--- src/rtl/srff_bank_pkg.sv ---
// Shared definitions for the SR flag bank arbiter.
//   - SR command encodings, ordered {s,r}
//   - default N / W / IW parameter values
//   - sr_decode: maps an {s,r} command and the current bit value to the
//     next bit value plus a legality flag
package srff_bank_pkg;

  localparam logic [1:0] CMD_HOLD = 2'b00;
  localparam logic [1:0] CMD_CLR  = 2'b01;
  localparam logic [1:0] CMD_SET  = 2'b10;
  localparam logic [1:0] CMD_ILL  = 2'b11;

  localparam int N_DEF  = 4;
  localparam int W_DEF  = 8;
  localparam int IW_DEF = 3;

  typedef struct packed {
    logic nxt;    // next value of the addressed bit
    logic legal;  // 0 for s=r=1
  } sr_dec_t;

  // s=r=1 keeps the current value so the bank never goes unknown.
  function automatic sr_dec_t sr_decode(input logic [1:0] sr, input logic cur);
    sr_dec_t d;
    d.nxt   = cur;
    d.legal = 1'b1;
    case (sr)
      CMD_CLR: d.nxt   = 1'b0;
      CMD_SET: d.nxt   = 1'b1;
      CMD_ILL: d.legal = 1'b0;
      default: ;
    endcase
    return d;
  endfunction

endpackage

--- src/rtl/srff_bank_arb_rr_arbiter.sv ---
// rr_arbiter: purely combinational round-robin picker.
//   elig      [N]       eligible requesters
//   ptr       [log2 N]  requester with highest priority this cycle
//   win       [N]       one-hot winner (all zero when nothing eligible)
//   win_valid           some requester won
module rr_arbiter
  import srff_bank_pkg::*;
#(
  parameter int N = N_DEF,
  localparam int PW = $clog2(N)
) (
  input  logic [N-1:0]  elig,
  input  logic [PW-1:0] ptr,
  output logic [N-1:0]  win,
  output logic          win_valid
);

  int best_dist;
  int best_j;

  // Priority is the distance of a requester from ptr going upward with
  // wrap; the eligible requester with the smallest distance wins.
  always_comb begin
    best_dist = N;
    best_j    = 0;
    for (int j = 0; j < N; j++) begin
      if (elig[j] && (((j + N - int'(ptr)) % N) < best_dist)) begin
        best_dist = (j + N - int'(ptr)) % N;
        best_j    = j;
      end
    end
    win_valid = (best_dist < N);
    win       = '0;
    for (int j = 0; j < N; j++) begin
      win[j] = win_valid && (j == best_j);
    end
  end

endmodule

--- src/rtl/srff_bank_arb.sv ---
// srff_bank_arb: bank of W SR flag bits shared by N requesters.
// One requester per clock is granted round-robin; its {s,r} command is
// applied to flag bit idx_i on the same edge that raises its grant.
//
// Ports:
//   clk, rst              clock, synchronous active-high reset
//   req   [N]             request, held until the matching gnt is seen
//   cmd_s, cmd_r [N]      SR set / reset inputs per requester
//   idx   [N*IW]          target bit, requester i at [i*IW +: IW]
//   gnt   [N]             registered one-hot one-cycle grant
//   q, qb [W]             flag bank and its complement
//   busy                  some request lost arbitration at the last edge
// Optional (macro SRFF_BANK_ERR_EN):
//   err                   sticky: granted s=r=1 or granted idx >= W
//   err_src [log2 N]      requester that raised the first error
module srff_bank_arb
  import srff_bank_pkg::*;
#(
  parameter int N  = N_DEF,
  parameter int W  = W_DEF,
  parameter int IW = IW_DEF
) (
  input  logic            clk,
  input  logic            rst,
  input  logic [N-1:0]    req,
  input  logic [N-1:0]    cmd_s,
  input  logic [N-1:0]    cmd_r,
  input  logic [N*IW-1:0] idx,
  output logic [N-1:0]    gnt,
  output logic [W-1:0]    q,
  output logic [W-1:0]    qb,
  output logic            busy
`ifdef SRFF_BANK_ERR_EN
  ,
  output logic                 err,
  output logic [$clog2(N)-1:0] err_src
`endif
);

  localparam int PW = $clog2(N);

  logic [PW-1:0] ptr;
  logic [PW-1:0] ptr_nxt;
  logic [N-1:0]  elig;
  logic [N-1:0]  win;
  logic          win_valid;
  logic [PW-1:0] win_id;
  logic [IW-1:0] win_idx;
  logic [1:0]    win_sr;
  logic          in_range;
  sr_dec_t       dec;
  logic [W-1:0]  q_nxt;
  logic          busy_nxt;

  // A requester still showing req while its grant is high is dropping it;
  // masking it here prevents granting the same transaction twice.
  assign elig = req & ~gnt;

  rr_arbiter #(.N(N)) u_arb (
    .elig      (elig),
    .ptr       (ptr),
    .win       (win),
    .win_valid (win_valid)
  );

  always_comb begin
    win_id  = '0;
    win_idx = '0;
    win_sr  = CMD_HOLD;
    for (int i = 0; i < N; i++) begin
      if (win[i]) begin
        win_id  = PW'(i);
        win_idx = idx[i*IW +: IW];
        win_sr  = {cmd_s[i], cmd_r[i]};
      end
    end
  end

  assign in_range = (int'(win_idx) < W);
  assign ptr_nxt  = (int'(win_id) == N - 1) ? '0 : win_id + PW'(1);
  assign busy_nxt = ($countones(elig) >= 2);

  // Only the addressed bit can change; an illegal command holds it.
  always_comb begin
    dec   = sr_decode(win_sr, 1'b0);
    q_nxt = q;
    for (int b = 0; b < W; b++) begin
      if (win_valid && in_range && (int'(win_idx) == b)) begin
        dec      = sr_decode(win_sr, q[b]);
        q_nxt[b] = dec.legal ? dec.nxt : q[b];
      end
    end
  end

  // ---- register stage: grant, pointer, busy and flag bank ----
  always_ff @(posedge clk) begin
    if (rst) begin
      q    <= '0;
      gnt  <= '0;
      busy <= 1'b0;
      ptr  <= '0;
    end else begin
      q    <= q_nxt;
      gnt  <= win;
      busy <= busy_nxt;
      if (win_valid) begin
        ptr <= ptr_nxt;
      end
    end
  end

  assign qb = ~q;

`ifdef SRFF_BANK_ERR_EN
  always_ff @(posedge clk) begin
    if (rst) begin
      err     <= 1'b0;
      err_src <= '0;
    end else if (win_valid && (!dec.legal || !in_range)) begin
      err <= 1'b1;
      if (!err) begin
        err_src <= win_id;
      end
    end
  end
`endif

endmodule

--- config.mk ---
export PLATFORM = asap7
export DESIGN_NAME = srff_bank_arb
export DESIGN_NICKNAME = d
export VERILOG_FILES = /design/src/rtl/srff_bank_pkg.sv /design/src/rtl/srff_bank_arb_rr_arbiter.sv /design/src/rtl/srff_bank_arb.sv
export SDC_FILE = /design/constraint.sdc
export NUM_CORES = 1
export LEC_CHECK = 0
export ABC_AREA = 1
export BUFFER_PORTS_ARGS = -buffer_cell BUFx2_ASAP7_75t_R
export CORE_MARGIN = 0.75
export CORE_UTILIZATION = 50
export CORNER = BC
export DETAILED_ROUTE_END_ITERATION = 7
export MAX_ROUTING_LAYER = M5
export PLACE_DENSITY = 0.79
export SETUP_SLACK_MARGIN = 20.0
export SYNTH_ARGS = -nofsm -noshare
export SYNTH_HDL_FRONTEND = slang
export SYNTH_SLANG_ARGS = --single-unit
--- constraint.sdc ---
# times in ps, capacitances in fF
create_clock -name clk -period 340 [get_ports clk]
set_input_delay 68 -clock clk [delete_from_list [all_inputs] [get_ports clk]]
set_output_delay 68 -clock clk [all_outputs]
set_load 10 [all_outputs]
# ---- After elaboration in Yosys (flattened, before gate mapping)
# Index checks and enable logic that the tools add are counted.
# Widths: inputs -> output; s select.
dict set report totals {
  in_bits 26
  word_cells 106
  regBits 15
  output_inout_bits 21
}
dict set report op_classes {
  mux 29
  magnitude_cmp 6
  n_bitwise 7
  n_reduce_logical 31
  add_sub_neg 8
  eq_ne 14
}
# op count
set op_table {}
lappend op_table {{$mux 32} 4}
lappend op_table {{$lt 3x32->1} 3}
lappend op_table {{$logic_not 32->1} 1}
lappend op_table {{$lt 32x4->1 const B} 1}
lappend op_table {{$reduce_and 3->1} 8}
lappend op_table {{$mux 2} 9}
lappend op_table {{$logic_and 1x1->1} 16}
lappend op_table {{$sub 3x2->4 const A} 4}
lappend op_table {{$eq 3x3->1 const B} 4}
lappend op_table {{$mux 3} 4}
lappend op_table {{$mux 1} 11}
lappend op_table {{$not 8->8} 1}
lappend op_table {{$reduce_or 2->1} 4}
lappend op_table {{$eq 3x2->1 const B} 2}
lappend op_table {{$add 1x1->2} 2}
lappend op_table {{$and 1x1->1} 4}
lappend op_table {{$and 4x4->4} 1}
lappend op_table {{$eq 2x1->1 const B} 2}
lappend op_table {{$eq 2x2->1 const A} 2}
lappend op_table {{$eq 2x2->1 const B} 2}
lappend op_table {{$lt 3x4->1 const B} 1}
lappend op_table {{$not 4->4} 1}
lappend op_table {{$add 2x2->3} 1}
lappend op_table {{$eq 3x1->1 const B} 1}
lappend op_table {{6 further kinds} 6}

# ---- Logic depth before layout (Yosys ltp)
# Gate-level depths: netlist (run 1).
dict set report logic_depth {
  ltp_word 25
  ltp_mapped 17
  ltp_nobuf 16
}

# ---- Cells and area by module
# Synthesis (run 1) repeated with hierarchy kept, for this count alone.
dict set report hier_totals {
  hier_cells 181
  hier_area_um2 19.858
}
# mod area_each_um2 n_inst cells_per_inst
set modules_own_cells {}
lappend modules_own_cells {srff_bank_arb 17.277 1 155}
lappend modules_own_cells {rr_arbiter 2.581 1 26}

# ---- Least setup slack after synthesis (run 1)
# OpenSTA, ideal clock, no wires.
dict set report synth_path {
  path_type {input-to-reg}
  from {input port req[0]}
  to {register q[0]}
  required_time_ps 326.1
  cell_stages 15
  setup_ps 13.9
  arrival_time_ps 296.5
  slack_ps 29.7
  cell_sequence {NAND2x1 > INVx2 > AOI221x1 > NAND2x1 > OAI21x1 > OAI21x1 > BUFx6f > NAND2x2 > NOR2x1 > NOR2x1 > NAND2x1 > NOR2x1 > NAND2x1 > OAI21x1 > AOI21x1}
}
dict set report synth_between {
  elab_chain_cells 22
  elab_cells_between_ends 42
  cone_classes {order compare (4); eq/ne (6); mux (18); bitwise (1); reduce/logical (13)}
}
# item line
set synth_rtl {}
lappend synth_rtl {{start, declared} srff_bank_arb.sv:25} ;# input logic [N-1:0] req,
lappend synth_rtl {{$and 4x4->4 (*)} srff_bank_arb.sv:57} ;# assign elig = req & ~gnt;
lappend synth_rtl {{$logic_and 1x1->1 (*)} srff_bank_arb_rr_arbiter.sv:27} ;# if (elig[j] && (((j + N - int'(ptr)) % N) < best_dist)) begin
lappend synth_rtl {{$mux 32 (*)} srff_bank_arb_rr_arbiter.sv:27}
lappend synth_rtl {{$lt 3x32->1} srff_bank_arb_rr_arbiter.sv:27}
lappend synth_rtl {{$logic_and 1x1->1} srff_bank_arb_rr_arbiter.sv:27}
lappend synth_rtl {{$mux 32} srff_bank_arb_rr_arbiter.sv:27}
lappend synth_rtl {{$lt 3x32->1} srff_bank_arb_rr_arbiter.sv:27}
lappend synth_rtl {{$logic_and 1x1->1} srff_bank_arb_rr_arbiter.sv:27}
lappend synth_rtl {{[... 3 more ...]} --}
lappend synth_rtl {{$mux 32 / $mux 2 (equally long branches)} srff_bank_arb_rr_arbiter.sv:27}
lappend synth_rtl {{$lt 32x4->1 / $logic_not 32->1 (equally long branches)} {srff_bank_arb_rr_arbiter.sv:32, srff_bank_arb_rr_arbiter.sv:35}}
lappend synth_rtl {{$logic_and 1x1->1} srff_bank_arb_rr_arbiter.sv:35} ;# win[j] = win_valid && (j == best_j);
lappend synth_rtl {{$mux 2 (4 in a row)} srff_bank_arb.sv:71} ;# if (win[i]) begin
lappend synth_rtl {{$eq 2x2->1} --}
lappend synth_rtl {{$mux 1} srff_bank_pkg.sv:27} ;# case (sr)
lappend synth_rtl {{$mux 1} srff_bank_arb.sv:88} ;# if (win_valid && in_range && (int'(win_idx) == b)) begin
lappend synth_rtl {{$reduce_and 3->1 (no line)} --}
lappend synth_rtl {{end signal, assigned} srff_bank_arb.sv:103} ;# q <= q_nxt;
lappend synth_rtl {{end, declared} srff_bank_arb.sv:30} ;# output logic [W-1:0] q,
# Mark *: on every way between the ends. The rest lies on a longest branch, timed or not. The select of a mux whose other input is x is not followed.
# A chain may end at the register's enable or synchronous reset.

# ---- Worst setup path after layout (run 1)
# Ends and elaborated chain as after synthesis.

==> run_results.csv, run 1 <==
group,metric,value,unit
placed_design,port_buffers,46,
global_route,grt_max_degree,16,
sta,setup_slack,50.9,ps
flow_run,maxCapViolCount,0,
sta,fin_skew,2.80,ps
die,dieArea,58.6,sq um
setup_path,critPathLaunchType,"input pin",
placed_design,dp_hpwl,284,um
route,vias,1414,
setup_path,rrSetupSlack,51,ps
placed_design,place.gp.congestion,0.514,
route,viasPerCell,5.44,
clocking,cts_buffers,3,
setup_path,crit_path_top_delay_cell,"NOR2x1",
logic_synthesis,yosysMostFrequentCell,"INVx1",
logic_synthesis,syn_nets,193,
clocking,cts.sinks,15,
cells_and_area,fin_area,24.0,sq um
sta,fmax,3.46,GHz
cells_and_area,multi_input_area,12.4,sq um
route,post_drt_wl_per_cell,1.23,um
power,pwr_density_cell,12300,mW/mm^2
cells_and_area,final_layout_size_suffix_gt1_share,32.9,%
route,drtIter0Drc,6,
cells_and_area,instances_no_fill,260,
route,wl,320,um
clocking,cts_setup_buffers,0,
setup_path,worst_path_most_repeated_cell,"NOR2x1",
clocking,h-tree-depth,1,
logic_synthesis,synth_cell_type_count,23,
cells_and_area,seq_area,4.37,sq um
global_route,grt_usage,9.74,%
logic_synthesis,synth_area_leaders,"DFFHQNx1 (23%), NAND3x1 (11%), NOR2x1 (11%), NAND2x1 (9.2%), OAI21x1 (8.6%)",
sta,finalMaxSlewViolations,0,
clocking,cts_tree,"built",
setup_path,endpoint,"q[0]",
logic_synthesis,yosysWarnings,1,
placed_design,place_area,23.5,sq um
power,ir_drop,3.32,mV
setup_path,reg2regPathDepth,16,
logic_synthesis,syn-instance-count,167,
cells_and_area,layout.nets,243,
sta,max_slew_margin,78.2,%
power,combPwrFrac,54.2,%
global_route,grt_pass1_vias,1435,
die,initial_core_util,52.2,%
setup_path,setup.worst_path.class,"in -> reg",
logic_synthesis,syn_avg_cell_area,0.113,sq um
global_route,grt_pass1_wl,570,um
setup_path,max_stage_delay,23,ps
power,intPower,0.153,mW
logic_synthesis,synth_top_cells_by_count,"INVx1 (34), NOR2x1 (23), NAND2x1 (20)",
min_path,hold_path.class,"reg -> reg",
die,die_y,7.65,um
die,fp-row-count,22,
logic_synthesis,async_flop_share,0,%
min_path,min_delay_path_depth,3,
logic_synthesis,syn-cell-area,18.9,sq um
clocking,root_buffer,"BUFx2",
logic_synthesis,yosys.area.top_type,"DFFHQNx1",
power,p_leak,14.7,nW
setup_path,r2r-end,"q[0]",
power,sw_frac_of_total,47.9,%
sta,tightest_slew,69.8,ps
cells_and_area,area.growth.synth_to_final,26.6,%
sta,finalHoldViolations,0,
clocking,cts_buffer_depth,2,
logic_synthesis,ys_seq_area_share,23.1,%
route,antenna_left,0,
sta,period_needed,289,ps
power,p_switching,0.141,mW
global_route,gr-total-overflow,0,
run_status,status,"complete, no violations",
setup_path,rr_startpoint,"gnt[0]",
route,first_pass_iters,4,
setup_path,critPathRequiredTime,361,ps
die,die_x,7.65,um
clocking,clkLatencyLatePin,33,ps
logic_synthesis,synth-main-ff-cell,"DFFHQNx1",
clocking,postCtsHoldBufs,0,
clocking,path_clk_slew,22,ps
cells_and_area,fillers,204,
die,coreArea,36.2,sq um
sta,setup_viol,0,
clocking,cts_resized,0,
cells_and_area,insertedDiodeCount,0,
setup_path,worstSetupStartpoint,"req[0]",
sta,fin_crit_sh,85.0,%
logic_synthesis,synth-seq-cells,15,
sta,tns,0,ps
logic_synthesis,synth_top_area_share,23.1,%
power,seqPwrFrac,27.1,%
placed_design,placed_cells,256,
setup_path,worstSetupEndpointType,"register",
setup_path,cp_cell_sequence,"BUFx2 > NAND2x1 > INVx2 > AOI21x1 > OAI21x1 > NAND3x1 > NOR2x1 > OAI21x1 > BUFx6f > NAND2x2 > NOR2x1 > NOR2x1 > NAND2x1 > NOR2x1 > NAND2x1 > OAI21x1 > AOI21x1",
sta,rsz0062_at_grt,"no",
placed_design,post-place-ws,17.3,ps
route,route.detailed.drc,0,
setup_path,cp.arrival,310,ps
power,clock_power_share,18.7,%
setup_path,cp_max_fo,10,
die,io_pins,47,
-- worst min-delay path by stage --
stage | start | end | slack (ps)
floorplan | ptr[0] | ptr[0] | 55
global placement | q[2] | q[2] | 46
detailed placement | q[4] | q[4] | 47
CTS | q[3] | q[3] | 47
global route | q[3] | q[3] | 49
finish | q[3] | q[3] | 47
-- flip-flops by register name, summed over array words and instances, names as in the netlist --
register	flops
busy	1
gnt	4
ptr	2
q	8
-- placed cells by master (no fill, tap or decap), drive strengths merged --
cell type,Yosys,layout
OA21,1,1
AOI22,1,1
BUF,3,52
OAI22,2,2
AOI211,1,1
AO21,6,6
NAND3,13,13
OR3,1,1
NAND2,25,25
NOR2,26,26
AOI21,13,13
DFFHQN,15,15
NOR3,1,1
OAI21,14,14
AOI221,1,1
INV,39,39
AND3,1,1
AND2,4,4
-- power groups by stage --
stage / Sequential, mW / Clock (mW) / Combinational [mW]
2_1_floorplan: 0.0907 / 0 / 0.129
3_3_place_gp: 0.0825 / 0 / 0.160
3_5_place_dp: 0.0826 / 0 / 0.161
4_1_cts: 0.0799 / 0.0556 / 0.161
5_1_grt: 0.0802 / 0.0579 / 0.167
6_report: 0.0798 / 0.0552 / 0.160
-- worst max-delay path: cells and delay by family --
kind / cells / cell delay [ps]
and+or+nand+nor: 9 / 126
buffers and inverters: 3 / 49
AOI/OAI and AO/OA: 5 / 61
-- per-stage QoR --
| step | util, % | total power [mW] | hold slack (ps) |
|---|---|---|---|
| final | 66.1 | 0.295 | 46.8 |
| after global routing | 66.1 | 0.305 | 49.1 |
| after CTS | 66.1 | 0.296 | 47.1 |
| after detailed placement | 64.8 | 0.243 | 46.6 |
| after global placement | 64.8 | 0.242 | 46.2 |
| after floorplan | - | 0.219 | 55.3 |
-- kinds of logic (layout without fill, tap and decap cells) --
group                  count (synthesis)  after routing  share of synthesized area, %
flip-flops                            15             15                          23.1
buffers and inverters                 42             91                          11.2
AND/OR/NAND/NOR                       71             71                          41.4
AO/OA/AOI/OAI                         39             39                          24.3
-- final cells by class --
type,count,area share (%)
inverter,39,7.67
tap,44,5.36
clock buffer,4,1.89
sequential,15,18.3
timing repair buffer,48,15.0
multi-input combinational,110,51.9
-- per-layer routing --
| layer | global-route usage (%) | wire, um | vias up |
|---|---|---|---|
| M6 | - | 0 | 0 |
| M2 | 15.5 | 128 | 694 |
| M1 | - | - | 616 |
| M7 | - | 0 | - |
| M4 | 2.30 | 23 | 25 |
| M5 | 3.49 | 18 | 0 |
| M3 | 15.1 | 149 | 79 |
(Power assumes the default switching activity.)
==> inputs of run 2 (changes only) <==
--- a/config.mk
+++ b/config.mk
@@ -13,6 +13,7 @@
 export DETAILED_ROUTE_END_ITERATION = 7
 export MAX_ROUTING_LAYER = M5
 export PLACE_DENSITY = 0.79
+export RECOVER_POWER = 25
 export SETUP_SLACK_MARGIN = 20.0
 export SYNTH_ARGS = -nofsm -noshare
 export SYNTH_HDL_FRONTEND = slang
==> run 2 against run 1 <==
Compared with the run above:
- worst setup slack got worse by 9.7 ps
- global-route usage stayed put
- clock-buffer cell count did not move
- critical path type unchanged
==> run_results.csv, run 2 (same netlist as run 1, synthesis figures left out) <==
group,metric,value,unit
cells_and_area,insertedDiodeCount,0,
min_path,min_delay_path_depth,3,
cells_and_area,final_common_cell,"BUFx2",
clocking,cts_buffers,3,
global_route,grt_max_degree,16,
global_route,grt_pass1_vias,1435,
die,fp-row-count,22,
route,post_drt_wl_per_cell,1.23,um
clocking,cts_setup_buffers,0,
sta,fin_skew,2.80,ps
sta,rsz0062_at_grt,"no",
sta,tns,0,ps
route,route.detailed.drc,0,
sta,finalMaxSlewViolations,0,
clocking,path_clk_slew,22,ps
route,vias,1414,
sta,tightest_slew,69.8,ps
setup_path,reg2regPathDepth,16,
route,route.layer.m2.wl,128,um
placed_design,port_buffers,46,
placed_design,dp_hpwl,284,um
power,p_leak,14.7,nW
setup_path,cp_max_fo,10,
setup_path,rrSetupSlack,41,ps
route,drtIter0Drc,6,
die,die_y,7.65,um
min_path,min-delay-start,"q[3]",
setup_path,max_stage_delay,24,ps
sta,finalHoldViolations,0,
min_path,hold_end,"q[3]",
setup_path,path_buf_inv,3,
power,clock_power_share,18.7,%
placed_design,place_area,23.5,sq um
cells_and_area,final_cell_mix,"BUFx2 (49), INVx1 (35), NOR2x1 (23)",
power,pwr_density_cell,12300,mW/mm^2
clocking,postCtsHoldBufs,0,
global_route,grt_usage,9.74,%
sta,fin_crit_sh,87.9,%
cells_and_area,fin_area,23.9,sq um
setup_path,worst_path_most_repeated_cell,"NOR2x1",
clocking,root_buffer,"BUFx2",
run_status,status,"complete, no violations",
power,sw_frac_of_total,47.9,%
route,wl,320,um
die,die_x,7.65,um
clocking,cts_buffer_depth,2,
die,dieArea,58.6,sq um
power,seqPwrFrac,27.1,%
route,viasPerCell,5.44,
cells_and_area,reg_top3,"q (8), gnt (4), ptr (2)",
setup_path,critPathRequiredTime,361,ps
die,initial_core_util,52.2,%
die,coreArea,36.2,sq um
setup_path,r2r-end,"q[0]",
placed_design,place.gp.congestion,0.514,
cells_and_area,max_flop_register,"q",
setup_path,cp.arrival,320,ps
route,wl_m3,149,um
power,intPower,0.153,mW
setup_path,rr_startpoint,"gnt[0]",
clocking,h-tree-depth,1,
flow_run,maxCapViolCount,0,
power,ir_drop,3.32,mV
clocking,cts.sinks,15,
die,io_pins,47,
route,dr_wl_m4,23,um
global_route,grt_pass1_wl,570,um
setup_path,cp_cell_sequence,"BUFx2 > NAND2x1 > INVx1 > AOI21x1 > OAI21x1 > NAND3x1 > NOR2x1 > OAI21x1 > BUFx6f > NAND2x2 > NOR2x1 > NOR2x1 > NAND2x1 > NOR2x1 > NAND2x1 > OAI21x1 > AOI21x1",
route,antenna_left,0,
sta,period_needed,299,ps
clocking,cts_tree,"built",
cells_and_area,largest_register_ffs,8,
setup_path,path_delay_family,"simple AND/OR/NAND/NOR gates",
route,first_pass_iters,4,
sta,max_slew_margin,78.2,%
clocking,cts_resized,0,
clocking,clkLatencyLatePin,33,ps
setup_path,critPathLaunchType,"input pin",
cells_and_area,final_layout_size_suffix_gt1_share,32.4,%
global_route,gr-total-overflow,0,
setup_path,setup.worst_path.class,"in -> reg",
sta,setup_viol,0,
setup_path,crit_path_top_delay_cell,"INVx1",
sta,fmax,3.35,GHz
cells_and_area,layout.nets,243,
min_path,hold_path.class,"reg -> reg",
cells_and_area,fillers,205,
power,combPwrFrac,54.2,%
power,p_switching,0.141,mW
setup_path,worstSetupEndpointType,"register",
cells_and_area,area.growth.synth_to_final,26.5,%
run 2: cell count changes in the layout (fill, tap and decap cells not counted):
cell / delta
INVx2: -1
INVx1: +1
run 2: area by class of cell:
| type | instances | area [sq um] | share of cell area, % |
|---|---|---|---|
| Clock buffer | 4 | 0.452 | 1.89 |
| Inverter | 39 | 1.82 | 7.61 |
| Multi-Input combinational cell | 110 | 12.4 | 51.9 |
| Sequential cell | 15 | 4.37 | 18.3 |
| Tap cell | 44 | 1.28 | 5.36 |
| Timing Repair Buffer | 48 | 3.59 | 15.0 |
run 2: worst max-delay path by stage:
| stage | endpoint | startpoint | cells after the start |
|---|---|---|---|
| after floorplan | q[0] | req[0] | 15 |
| after global placement | q[0] | req[0] | 15 |
| after detailed placement | q[2] | req[0] | 15 |
| after CTS | q[0] | gnt[0] | 16 |
| after global routing | q[0] | gnt[0] | 16 |
| final | q[0] | req[0] | 17 |
run 2: metal layers:
metal | GRT usage, % | vias to the layer above | share of wire, %
M4 | 2.30 | 25 | 7.2
M7 | - | - | 0
M3 | 15.1 | 79 | 47
M1 | - | 616 | -
M6 | - | 0 | 0
M5 | 3.49 | 0 | 5.6
M2 | 15.5 | 694 | 40
run 2: through the flow:
step / hold slack, ps / total power, mW / worst slack, ps / utilization [%] / std cells
floorplan: 55.3 / 0.219 / 29.7 / - / 167
global placement: 46.2 / 0.242 / 22.0 / 64.8 / 256
detailed placement: 46.6 / 0.243 / 17.3 / 64.8 / 256
CTS: 47.1 / 0.296 / 52.1 / 66.1 / 260
global route: 49.1 / 0.305 / 24.1 / 66.0 / 260
finish: 46.8 / 0.295 / 41.2 / 66.0 / 260
run 2: tightest hold or removal path, stage by stage, from the launching register on:
cell      delay, ps
DFFHQNx1         39
INVx1             9
OAI21x1           6
AOI21x1           6
run 2: power groups by stage:
stage	registers (mW)	clock network (mW)	logic, mW
after floorplan	0.0907	0	0.129
after detailed placement	0.0826	0	0.161
after CTS	0.0799	0.0556	0.161
after global placement	0.0825	0	0.160
after global routing	0.0802	0.0579	0.167
final	0.0798	0.0552	0.160
==> inputs of run 3 (changes only) <==
--- a/config.mk
+++ b/config.mk
@@ -7,7 +7,7 @@
 export LEC_CHECK = 0
 export ABC_AREA = 1
 export BUFFER_PORTS_ARGS = -buffer_cell BUFx2_ASAP7_75t_R
-export CORE_MARGIN = 0.75
+export CORE_MARGIN = 1
 export CORE_UTILIZATION = 50
 export CORNER = BC
 export DETAILED_ROUTE_END_ITERATION = 7
==> constraint.sdc (replaced) <==
# times in ps, capacitances in fF
create_clock -name clk -period 371 [get_ports clk]
set_input_delay 74.2 -clock clk [delete_from_list [all_inputs] [get_ports clk]]
set_output_delay 74.2 -clock clk [all_outputs]
set_load 10 [all_outputs]
==> run 3 against run 2 <==
Compared with the run above:
- first-iteration DRC count grew to 2.7 times the previous value
- critical endpoint is now q[1]
- highest routed layer unchanged
- flip-flop and latch count stayed put
- power is 14% lower
- via count is 4.9% lower
==> run_results.csv, run 3 (same netlist as run 1, synthesis figures left out) <==
group,metric,value,unit
sta,fmax,3.22,GHz
die,fp-row-count,22,
sta,setup_slack,60.3,ps
clocking,cts_resized,0,
placed_design,port_buffers,46,
cells_and_area,layout.nets,243,
setup_path,setup.worst_path.class,"in -> reg",
setup_path,rrSetupSlack,66,ps
cells_and_area,fillers,236,
placed_design,post-place-ws,38.0,ps
setup_path,path_delay_family,"simple AND/OR/NAND/NOR gates",
die,coreArea,36.2,sq um
sta,fin_skew,2.02,ps
cells_and_area,instances_no_fill,260,
cells_and_area,largest_register_ffs,8,
cells_and_area,final_cell_mix,"BUFx2 (50), INVx1 (35), NOR2x1 (23)",
placed_design,dp_hpwl,286,um
power,pwr_density_cell,10600,mW/mm^2
clocking,clkLatencyLatePin,32,ps
min_path,hold_path.class,"reg -> reg",
clocking,cts_tree,"built",
placed_design,place_area,23.4,sq um
clocking,root_buffer,"BUFx2",
cells_and_area,fin_area,23.7,sq um
global_route,grt_max_degree,16,
die,die_x,8.15,um
clocking,cts_setup_buffers,0,
route,antenna_left,0,
clocking,path_clk_slew,20,ps
cells_and_area,postLayoutCoreUtil,65.4,%
global_route,grt_pass1_wl,559,um
die,die_y,8.15,um
min_path,min_delay_path_depth,3,
sta,period_needed,311,ps
sta,tightest_slew,67.8,ps
power,ir_drop,2.81,mV
route,route.detailed.drc,0,
global_route,grt_pass1_vias,1330,
power,p_leak,14.4,nW
route,wl,316,um
clocking,cts_buffers,3,
sta,fin_crit_sh,83.8,%
route,first_pass_iters,2,
sta,finalHoldViolations,0,
clocking,cts_buffer_depth,2,
setup_path,cp_max_fo,10,
setup_path,critPathLaunchType,"input pin",
route,drtIter0Drc,16,
setup_path,cp_cell_sequence,"BUFx2 > NAND2x1 > INVx1 > AOI21x1 > OAI21x1 > NAND3x1 > NOR2x1 > OAI21x1 > BUFx3 > NOR2x1 > INVx1 > OAI21x1 > NOR2x1 > NOR2x1 > NAND2x1 > OAI21x1 > AOI21x1",
die,dieArea,66.5,sq um
cells_and_area,final_common_cell,"BUFx2",
global_route,gr-total-overflow,0,
flow_run,maxCapViolCount,0,
setup_path,rr_startpoint,"gnt[0]",
setup_path,max_stage_delay,29,ps
setup_path,reg2regPathDepth,16,
sta,rsz0062_at_grt,"no",
clocking,postCtsHoldBufs,0,
cells_and_area,area.growth.synth_to_final,25.3,%
route,post_drt_wl_per_cell,1.22,um
min_path,hold_end,"q[4]",
setup_path,worstSetupEndpointType,"register",
setup_path,critPathRequiredTime,391,ps
clocking,cts.sinks,15,
sta,setup_viol,0,
setup_path,cp.arrival,330,ps
cells_and_area,final_layout_size_suffix_gt1_share,32.4,%
placed_design,placed_cells,256,
setup_path,crit_path_top_delay_cell,"BUFx3",
cells_and_area,reg_top3,"q (8), gnt (4), ptr (2)",
global_route,grt_usage,8.61,%
die,initial_core_util,52.2,%
setup_path,r2r-end,"q[1]",
cells_and_area,max_flop_register,"q",
placed_design,place.gp.congestion,0.526,
sta,finalMaxSlewViolations,0,
die,io_pins,47,
clocking,h-tree-depth,1,
sta,max_slew_margin,78.8,%
setup_path,path_buf_inv,4,
sta,tns,0,ps
route,viasPerCell,5.17,
run_status,status,"complete, no violations",
route,vias,1345,
cells_and_area,insertedDiodeCount,0,
min_path,min-delay-start,"q[4]",
## run 3: cell types whose count changed in the layout (fill, tap and decap cells not counted)
| cell | before | now |
|---|---|---|
| BUFx12 | 1 | 0 |
| BUFx3 | 1 | 2 |
| BUFx6f | 1 | 0 |
| BUFx2 | 49 | 50 |
## run 3: final cells by class
| type | count | area, sq um | area share (%) |
|---|---|---|---|
| tap | 44 | 1.28 | 5.41 |
| multi-input combinational | 110 | 12.4 | 52.4 |
| sequential | 15 | 4.37 | 18.4 |
| inverter | 39 | 1.82 | 7.68 |
| clock buffer | 4 | 0.292 | 1.23 |
| timing repair buffer | 48 | 3.53 | 14.9 |
## run 3: metrics by stage
| step | hold slack (ps) | power, mW |
|---|---|---|
| floorplan | 55.3 | 0.201 |
| global placement | 46.3 | 0.221 |
| detailed placement | 46.3 | 0.221 |
| CTS | 46.6 | 0.254 |
| global route | 48.0 | 0.262 |
| finish | 46.2 | 0.252 |
## run 3: tightest hold or removal path, delay by kind of cell, from the launching register on
family | cells | cell delay [ps]
DFF | 1 | 39
buffers and inverters | 1 | 9
AOI/OAI and AO/OA | 2 | 12
## run 3: worst max-delay path by stage
stage,startpoint,slack [ps],end,cells past startpoint
after floorplan,req[0],54,q[0],15
after global placement,req[0],39,q[0],17
after detailed placement,req[0],38,q[1],17
after CTS,req[0],71,q[4],17
after global routing,req[0],50,q[1],17
final,req[0],60,q[1],17
## run 3: metal layers
layer	wire length [um]	vias to the layer above	track usage (%)
M7	0	-	-
M6	0	0	-
M5	21	0	3.90
M4	22	23	2.11
M3	134	65	11.6
M2	137	641	15.0
M1	-	616	-
## run 3: where the power goes
group	switching, mW	internal (mW)	leakage, nW	total, mW
sequential	0.00392	0.0692	2.45	0.0732
clock	0.0204	0.0144	0.174	0.0348
combinational	0.103	0.0417	11.7	0.144
